===== src/rtl/dmem_pkg.sv =====
// Shared widths and port identifiers for the data-memory arbiter.
package dmem_pkg;

    localparam int unsigned DMEM_ADDR_W = 8;
    localparam int unsigned DMEM_DATA_W = 16;

    typedef enum logic [1:0] {
        PORT_NONE = 2'd0,
        PORT_CPU  = 2'd1,
        PORT_HOST = 2'd2
    } port_t;

endpackage


===== src/rtl/dmem_arbiter_if.sv =====
// Requester and memory signals of the data-memory arbiter, grouped as one bundle.
interface dmem_arbiter_if;
    import dmem_pkg::*;

    logic                   cpu_req;
    logic                   cpu_wr;
    logic [DMEM_ADDR_W-1:0] cpu_addr;
    logic [DMEM_DATA_W-1:0] cpu_wdata;
    logic                   cpu_gnt;
    logic                   cpu_rvalid;
    logic [DMEM_DATA_W-1:0] cpu_rdata;

    logic                   host_req;
    logic                   host_wr;
    logic [DMEM_ADDR_W-1:0] host_addr;
    logic [DMEM_DATA_W-1:0] host_wdata;
    logic                   host_gnt;
    logic                   host_rvalid;
    logic [DMEM_DATA_W-1:0] host_rdata;

    logic [DMEM_ADDR_W-1:0] mem_addr;
    logic                   mem_wr;
    logic [DMEM_DATA_W-1:0] mem_wdata;
    logic [DMEM_DATA_W-1:0] mem_rdata;

    modport slave (
        input  cpu_req, cpu_wr, cpu_addr, cpu_wdata,
        input  host_req, host_wr, host_addr, host_wdata,
        input  mem_rdata,
        output cpu_gnt, cpu_rvalid, cpu_rdata,
        output host_gnt, host_rvalid, host_rdata,
        output mem_addr, mem_wr, mem_wdata
    );

    modport master (
        output cpu_req, cpu_wr, cpu_addr, cpu_wdata,
        output host_req, host_wr, host_addr, host_wdata,
        output mem_rdata,
        input  cpu_gnt, cpu_rvalid, cpu_rdata,
        input  host_gnt, host_rvalid, host_rdata,
        input  mem_addr, mem_wr, mem_wdata
    );

endinterface


===== src/rtl/dmem_arbiter.sv =====
// Two-port (CPU / host) data-memory arbiter: CPU priority with a host starvation
// bound, combinational grant and memory mux, one-cycle pipelined read-valid.
module dmem_arbiter
    import dmem_pkg::*;
#(
    parameter int unsigned STARVE_LIMIT = 3
) (
    input  logic           Clock,
    input  logic           Reset,
    dmem_arbiter_if.slave  bus
);

    localparam int unsigned CNT_W = (STARVE_LIMIT < 1) ? 1 : $clog2(STARVE_LIMIT + 1);

    logic [CNT_W-1:0] starve_cnt;
    logic [CNT_W-1:0] starve_cnt_nxt;
    port_t            rd_port;
    port_t            rd_port_nxt;
    port_t            grant_c;
    logic             host_due_c;

    // State registers: starvation counter and the single in-flight read record.
    always_ff @(posedge Clock) begin
        if (Reset) begin
            starve_cnt <= '0;
            rd_port    <= PORT_NONE;
        end else begin
            starve_cnt <= starve_cnt_nxt;
            rd_port    <= rd_port_nxt;
        end
    end

    // Grant decision and next-state; Reset forces every grant and access off.
    always_comb begin
        grant_c        = PORT_NONE;
        rd_port_nxt    = PORT_NONE;
        starve_cnt_nxt = '0;
        host_due_c     = (starve_cnt == CNT_W'(STARVE_LIMIT));

        if (!Reset) begin
            if (bus.host_req && (!bus.cpu_req || host_due_c)) begin
                grant_c = PORT_HOST;
            end else if (bus.cpu_req) begin
                grant_c = PORT_CPU;
            end

            if ((grant_c == PORT_CPU && !bus.cpu_wr) ||
                (grant_c == PORT_HOST && !bus.host_wr)) begin
                rd_port_nxt = grant_c;
            end

            if (bus.host_req && grant_c != PORT_HOST) begin
                starve_cnt_nxt = host_due_c ? starve_cnt : starve_cnt + CNT_W'(1);
            end
        end
    end

    // Memory-side mux: only the granted port reaches the memory, else all zero.
    always_comb begin
        bus.mem_addr  = '0;
        bus.mem_wr    = 1'b0;
        bus.mem_wdata = '0;
        unique case (grant_c)
            PORT_CPU: begin
                bus.mem_addr  = bus.cpu_addr;
                bus.mem_wr    = bus.cpu_wr;
                bus.mem_wdata = bus.cpu_wdata;
            end
            PORT_HOST: begin
                bus.mem_addr  = bus.host_addr;
                bus.mem_wr    = bus.host_wr;
                bus.mem_wdata = bus.host_wdata;
            end
            default: ;
        endcase
    end

    assign bus.cpu_gnt  = (grant_c == PORT_CPU);
    assign bus.host_gnt = (grant_c == PORT_HOST);

    // Gated by Reset so a read granted just before reset never reports valid.
    assign bus.cpu_rvalid  = !Reset && (rd_port == PORT_CPU);
    assign bus.host_rvalid = !Reset && (rd_port == PORT_HOST);

    assign bus.cpu_rdata  = bus.mem_rdata;
    assign bus.host_rdata = bus.mem_rdata;

endmodule


===== src/flat_wrapper.sv =====
// flat-port wrapper written by rule: the top's interface ports become plain ports
module dmem_arbiter_flat import dmem_pkg::*;
#(
    parameter int unsigned STARVE_LIMIT = 3
)
  (Clock, Reset, bus_cpu_req, bus_cpu_wr, bus_cpu_addr, bus_cpu_wdata, bus_host_req, bus_host_wr, bus_host_addr, bus_host_wdata, bus_mem_rdata, bus_cpu_gnt, bus_cpu_rvalid, bus_cpu_rdata, bus_host_gnt, bus_host_rvalid, bus_host_rdata, bus_mem_addr, bus_mem_wr, bus_mem_wdata);
  dmem_arbiter_if bus_i ();
  input  logic Clock;
  input  logic Reset;
  input wire logic [$bits(bus_i.cpu_req)-1:0] bus_cpu_req;
  input wire logic [$bits(bus_i.cpu_wr)-1:0] bus_cpu_wr;
  input wire logic [$bits(bus_i.cpu_addr)-1:0] bus_cpu_addr;
  input wire logic [$bits(bus_i.cpu_wdata)-1:0] bus_cpu_wdata;
  input wire logic [$bits(bus_i.host_req)-1:0] bus_host_req;
  input wire logic [$bits(bus_i.host_wr)-1:0] bus_host_wr;
  input wire logic [$bits(bus_i.host_addr)-1:0] bus_host_addr;
  input wire logic [$bits(bus_i.host_wdata)-1:0] bus_host_wdata;
  input wire logic [$bits(bus_i.mem_rdata)-1:0] bus_mem_rdata;
  output wire logic [$bits(bus_i.cpu_gnt)-1:0] bus_cpu_gnt;
  output wire logic [$bits(bus_i.cpu_rvalid)-1:0] bus_cpu_rvalid;
  output wire logic [$bits(bus_i.cpu_rdata)-1:0] bus_cpu_rdata;
  output wire logic [$bits(bus_i.host_gnt)-1:0] bus_host_gnt;
  output wire logic [$bits(bus_i.host_rvalid)-1:0] bus_host_rvalid;
  output wire logic [$bits(bus_i.host_rdata)-1:0] bus_host_rdata;
  output wire logic [$bits(bus_i.mem_addr)-1:0] bus_mem_addr;
  output wire logic [$bits(bus_i.mem_wr)-1:0] bus_mem_wr;
  output wire logic [$bits(bus_i.mem_wdata)-1:0] bus_mem_wdata;
  assign bus_i.cpu_req = bus_cpu_req;
  assign bus_i.cpu_wr = bus_cpu_wr;
  assign bus_i.cpu_addr = bus_cpu_addr;
  assign bus_i.cpu_wdata = bus_cpu_wdata;
  assign bus_i.host_req = bus_host_req;
  assign bus_i.host_wr = bus_host_wr;
  assign bus_i.host_addr = bus_host_addr;
  assign bus_i.host_wdata = bus_host_wdata;
  assign bus_i.mem_rdata = bus_mem_rdata;
  assign bus_cpu_gnt = bus_i.cpu_gnt;
  assign bus_cpu_rvalid = bus_i.cpu_rvalid;
  assign bus_cpu_rdata = bus_i.cpu_rdata;
  assign bus_host_gnt = bus_i.host_gnt;
  assign bus_host_rvalid = bus_i.host_rvalid;
  assign bus_host_rdata = bus_i.host_rdata;
  assign bus_mem_addr = bus_i.mem_addr;
  assign bus_mem_wr = bus_i.mem_wr;
  assign bus_mem_wdata = bus_i.mem_wdata;
  dmem_arbiter #(.STARVE_LIMIT(STARVE_LIMIT)) u_core (.Clock(Clock), .Reset(Reset), .bus(bus_i));
endmodule

===== config.mk =====
export PLATFORM = asap7
export DESIGN_NAME = dmem_arbiter_flat
export DESIGN_NICKNAME = d
export VERILOG_FILES = /design/src/rtl/dmem_pkg.sv /design/src/rtl/dmem_arbiter_if.sv /design/src/rtl/dmem_arbiter.sv /design/src/flat_wrapper.sv
export SDC_FILE = /design/constraint.sdc
export NUM_CORES = 1
export LEC_CHECK = 0
export BUFFER_PORTS_ARGS = -buffer_cell BUFx2_ASAP7_75t_R
export CAP_MARGIN = 20
export CORE_MARGIN = 2
export CORE_UTILIZATION = 30
export CORNER = BC
export DETAILED_ROUTE_END_ITERATION = 12
export GPL_ROUTABILITY_DRIVEN = 0
export GPL_TIMING_DRIVEN = 1
export PLACE_DENSITY = 0.95
export SLEW_MARGIN = 20
export SYNTH_ARGS = -nofsm -noshare
export SYNTH_HDL_FRONTEND = slang
export SYNTH_SLANG_ARGS = --single-unit

===== constraint.sdc =====
# times in ps, capacitances in fF
create_clock -name Clock -period 250 [get_ports Clock]
set_input_delay 25 -clock Clock [delete_from_list [all_inputs] [get_ports Clock]]
set_output_delay 25 -clock Clock [all_outputs]
set_load 10 [all_outputs]

==> results of run 1 <==
layout by cell type (no fill, tap or decap):
master | Yosys | final
AND2x2 | 3 | 3
AND3x1 | 5 | 5
AND3x4 | 1 | 1
OAI21x1 | 1 | 1
AO32x2 | 8 | 8
AO32x1 | 17 | 17
XOR2x2 | 1 | 1
BUFx2 | 35 | 85
INVx1 | 4 | 4
INVx2 | 2 | 2
DFFHQNx1 | 4 | 4
OR3x2 | 1 | 1
layout make-up:
class                      instances  area (sq um)
timing repair buffer              82          5.98
tap                               38          1.11
fill                             156          14.3
sequential                         4          1.17
multi-input combinational         37          4.32
inverter                           6         0.292
clock buffer                       3         0.219
power breakdown:
group	switching [mW]	total [mW]	internal, mW
clock	0.00940	0.0252	0.0158
sequential	0.000640	0.0258	0.0252
combinational	0.0502	0.0821	0.0319
registers in the layout (all words and copies together) (netlist names):
signal / count
u_core.rd_port: 2
u_core.starve_cnt: 2
path summary, 6_finish.rpt:
kind	startpoint	endpoint	slack (ps)	depth (start not counted)
max	u_core.starve_cnt[0]	bus_mem_wdata[12]	37	3
min	bus_cpu_wr	u_core.rd_port[0]	14	3
max reg2reg	u_core.starve_cnt[0]	u_core.rd_port[0]	123	2
min reg2reg	u_core.starve_cnt[0]	u_core.starve_cnt[0]	47	1
critical path, delay by kind of cell (launching register included):
family / cells / cell delay, ps
AO/OA/AOI/OAI: 1 / 36
buffers and inverters: 1 / 26
flip-flops: 1 / 44
AND/OR/NAND/NOR: 1 / 50
cells in the mapped netlist:
cell type / n / share of area
AO32x2: 8 / 0.12
BUFx2: 35 / 0.29
INVx1: 4 / 0.020
BUFx3: 2 / 0.020
BUFx6f: 2 / 0.033
INVx2: 2 / 0.013
DFFHQNx1: 4 / 0.13
AND3x1: 5 / 0.050
OR3x2: 1 / 0.012
XOR2x2: 1 / 0.018
AO32x1: 17 / 0.23
OAI21x1: 1 / 0.013
AND3x4: 1 / 0.023
AND2x2: 3 / 0.030
metrics by stage:
| stage | cells | setup WS [ps] |
|---|---|---|
| after detailed placement | 167 | 67.0 |
| after global routing | 170 | 32.4 |
| final | 170 | 36.5 |
| after floorplan | 86 | 76.8 |
| after global placement | 167 | 69.1 |
| after CTS | 170 | 39.6 |
logic make-up (layout without fill, tap and decap cells):
family | Yosys count | count (layout) | share of synthesized area
simple gates | 10 | 10 | 0.114
flops | 4 | 4 | 0.133
xor+xnor | 1 | 1 | 0.0182
compound gates | 26 | 26 | 0.358
buf+inv | 45 | 91 | 0.376
layer usage:
| metal | vias to the layer above | wire (microns) | part of all wire | global-route usage |
|---|---|---|---|---|
| M1 | 388 | - | - | - |
| M2 | 450 | 108 | 0.28 | 0.0774 |
| M3 | 128 | 122 | 0.32 | 0.0669 |
| M4 | 67 | 105 | 0.28 | 0.0702 |
| M5 | 9 | 40 | 0.11 | 0.0372 |
| M6 | 0 | 2 | 0.0053 | 0.00349 |
| M7 | - | 0 | 0 | 0 |
==> out/metrics.cfg, run 1 <==
[routing]
vias_per_cell=6.13
drtIter0Drc=27
drc=0
wl_per_cell_microns=2.23
wl_microns=379
via_count=1042
first_pass_iters=4
ant_nets=0

[die]
die_area_sq_um=88.6
die_y_microns=9.41
core_sq_um=27.4
io_pins=131
start_util=0.321
rows=19
die_w_microns=9.41

[sta]
tns_ps=0
drv_slew=0
finalSetupViolCount=0
period_share=0.854
fin_hold_ws_ps=14.3
worst_pin_slew_ps=63.3
max_freq_ghz=4.68
max_slew_margin=0.802
hold_viol_final=0
min_period_ps=213
clock_skew_ps=0.719
rsz0062_at_grt=no

[pwr]
p_leak_nw=7.35
total_power_mw=0.133
vdd_ir_drop_max_mv=4.38
power_density_nw_per_um2=10200

[cts]
hold_buffers=0
clk_latency_ps=25
cts_root_buf=BUFx2
clockBufferDepth=2
cts_inserted_buffers=3
cts_max_level=1
cts_sinks=4
clkTransAtPathRegs_ps=7
cts_tree=built
post-cts-setup-buffers=0
cts_resized=0

[synthesis]
synth_cells=86
syn_area_per_cell_sq_um=0.102
yosysUniqueCellTypes=14
syn_nets=156
ys_seq_area_frac=0.133
yosys_warnings=1
synth_seq_cells=4
syn-cell-area_sq_um=8.79

[worst_setup_path]
path_max_fanout=27
end_kind=output port
crit_chain=OR3x2 > AO32x2 > BUFx2
worstSetupPathType=flop to output port
worst-endpoint-required_ps=225
critPathMaxStageDelay_ps=50
crit_path_top_delay_cell=OR3x2
timing.critical_path.from_type=flop
arrival_ps=188

[placed_design]
io_buffers=82
dpl.hpwl_microns=326
place_area_sq_um=12.9

[hold_path]
hp-class=input pin to flop

[finish]
layout-drive-gt1-share=0.765
nets=204
final_util=0.477
fin_area_sq_um=13.1
antenna_cells=0
area_growth_pct=48.8

[flow_run]
maxCapViolations=0

[global_routing]
grtUsageTotal=0.0495
grt_pass1_wl_microns=547
grt_pass1_vias=1030
grt_max_degree=30
gr-total-overflow=0

[outcome]
outcome=completed

Power figures use the tool's default switching activity.
==> run 2: changes to the inputs <==
Settings changed: PLACE_DENSITY 0.95 to 0.83.
==> run 2 against run 1 <==
Against the previous run: via count increased by 0.29%; first-iteration DRC count decreased by 37%; flip-flop and latch count unchanged; combinational power about the same; total power decreased by 0.55%; maximum frequency decreased by 0.54%; hold slack improved by 0.77 ps; critical path depth unchanged; setup slack got worse by 1.2 ps; highest routed layer unchanged; sequential power about the same; clock skew decreased by 0.13 ps; die area unchanged; critical path type unchanged.
==> out/metrics.cfg, run 2 (synthesized netlist as in run 1, its figures left out) <==
[sta]
rsz0062_at_grt=no
clock_skew_ps=0.584
max_freq_ghz=4.66
drv_slew=0
hold_viol_final=0
period_share=0.859
worst_pin_slew_ps=64.6
tns_ps=0
min_period_ps=215
fin_hold_ws_ps=15.1
finalSetupViolCount=0
max_slew_margin=0.798

[routing]
ant_nets=0
vias_per_cell=6.15
first_pass_iters=3
wl_microns=395
via_count=1045
drc=0
wl_per_cell_microns=2.32
drtIter0Drc=17

[placed_design]
dpl.hpwl_microns=351
io_buffers=82
place_area_sq_um=12.9

[finish]
nets=204
mostFrequentLayoutCells=BUFx2 (85), AO32x1 (17), AO32x2 (8), AND3x1 (5)
antenna_cells=0
fin_area_sq_um=13.1
final_common_cell=BUFx2
top_regs=u_core.rd_port: 2 flops, u_core.starve_cnt: 2 flops
area_growth_pct=48.8
layout-drive-gt1-share=0.765
nFillCells=160

[cts]
cts_inserted_buffers=3
cts_tree=built
clockBufferDepth=2
cts_resized=0
clk_latency_ps=24
clkTransAtPathRegs_ps=7
hold_buffers=0
cts_sinks=4
cts_root_buf=BUFx2
cts_max_level=1
post-cts-setup-buffers=0

[die]
die_y_microns=9.41
die_area_sq_um=88.6
io_pins=131
start_util=0.321
core_sq_um=27.4
die_w_microns=9.41
rows=19

[hold_path]
hold_depth=3
worstHoldStart=bus_cpu_wr
hp-class=input pin to flop
holdPathEnd=u_core.rd_port[0]

[pwr]
power_frac_seq=0.195
swShare=0.450
power_density_nw_per_um2=10100
p_leak_nw=7.35
vdd_ir_drop_max_mv=3.65
power_frac_comb=0.621
total_power_mw=0.132
intPower_mw=0.0729
p_sw_mw=0.0596
pwr-share-clk=0.184

[worst_setup_path]
r2r_start=u_core.starve_cnt[0]
worst-endpoint-required_ps=225
reg2reg_setup_slack_ps=122
arrival_ps=190
reg2reg_to=u_core.rd_port[0]
end_kind=output port
r2r_cells=2
worstSetupPathType=flop to output port
timing.critical_path.from_type=flop
path_max_fanout=27

[global_routing]
grt_pass1_vias=1061
grt_max_degree=30
grt_pass1_wl_microns=569
gr-total-overflow=0
grtUsageTotal=0.0515

[outcome]
outcome=completed

[flow_run]
maxCapViolations=0

==> run 2: metal layers <==
layer  GRT usage  vias up  wire length, microns
M6       0.00210        0                     2
M7             0        -                     0
M4        0.0721       66                   111
M3        0.0727      127                   122
M2        0.0845      455                   119
M5        0.0316        9                    40
M1             -      388                     -
==> run 2: final cells by class <==
class | count | area [sq um] | share of cell area
clock buffers | 3 | 0.219 | 0.0167
inverters | 6 | 0.292 | 0.0223
multi-input cells | 37 | 4.32 | 0.330
flip-flops and latches | 4 | 1.17 | 0.0892
well taps | 38 | 1.11 | 0.0847
repair buffers | 82 | 5.98 | 0.457
==> run 2: worst max-delay path by stage <==
stage,startpoint,endpoint,slack (ps),cells past startpoint
2_1_floorplan,u_core.starve_cnt[0],bus_mem_wdata[10],77,4
3_3_place_gp,u_core.starve_cnt[0],bus_mem_wdata[8],69,3
3_5_place_dp,u_core.starve_cnt[0],bus_mem_wdata[11],66,3
4_1_cts,u_core.starve_cnt[0],bus_mem_wdata[11],39,3
5_1_grt,u_core.starve_cnt[0],bus_mem_wdata[11],31,3
6_report,u_core.starve_cnt[0],bus_mem_wdata[11],35,3
==> run 2: power by group through the flow <==
stage / logic (mW) / clock network [mW] / registers (mW)
6_report: 0.0822 / 0.0244 / 0.0258
5_1_grt: 0.0845 / 0.0255 / 0.0259
4_1_cts: 0.0827 / 0.0247 / 0.0258
3_5_place_dp: 0.0825 / 0 / 0.0263
3_3_place_gp: 0.0819 / 0 / 0.0262
2_1_floorplan: 0.0994 / 0 / 0.0262
==> run 2: critical path: stages (launching register included) <==
cell	delay, ps
DFFHQNx1	44
OR3x2	48
AO32x2	38
BUFx2	26
==> run 2: metrics by stage <==
step           utilization  std cells  worst slack, ps
6_report             0.477        170             35.4
5_1_grt              0.477        170             30.6
4_1_cts              0.477        170             39.0
3_5_place_dp         0.469        167             65.6
3_3_place_gp         0.469        167             69.1
2_1_floorplan            -         86             76.8
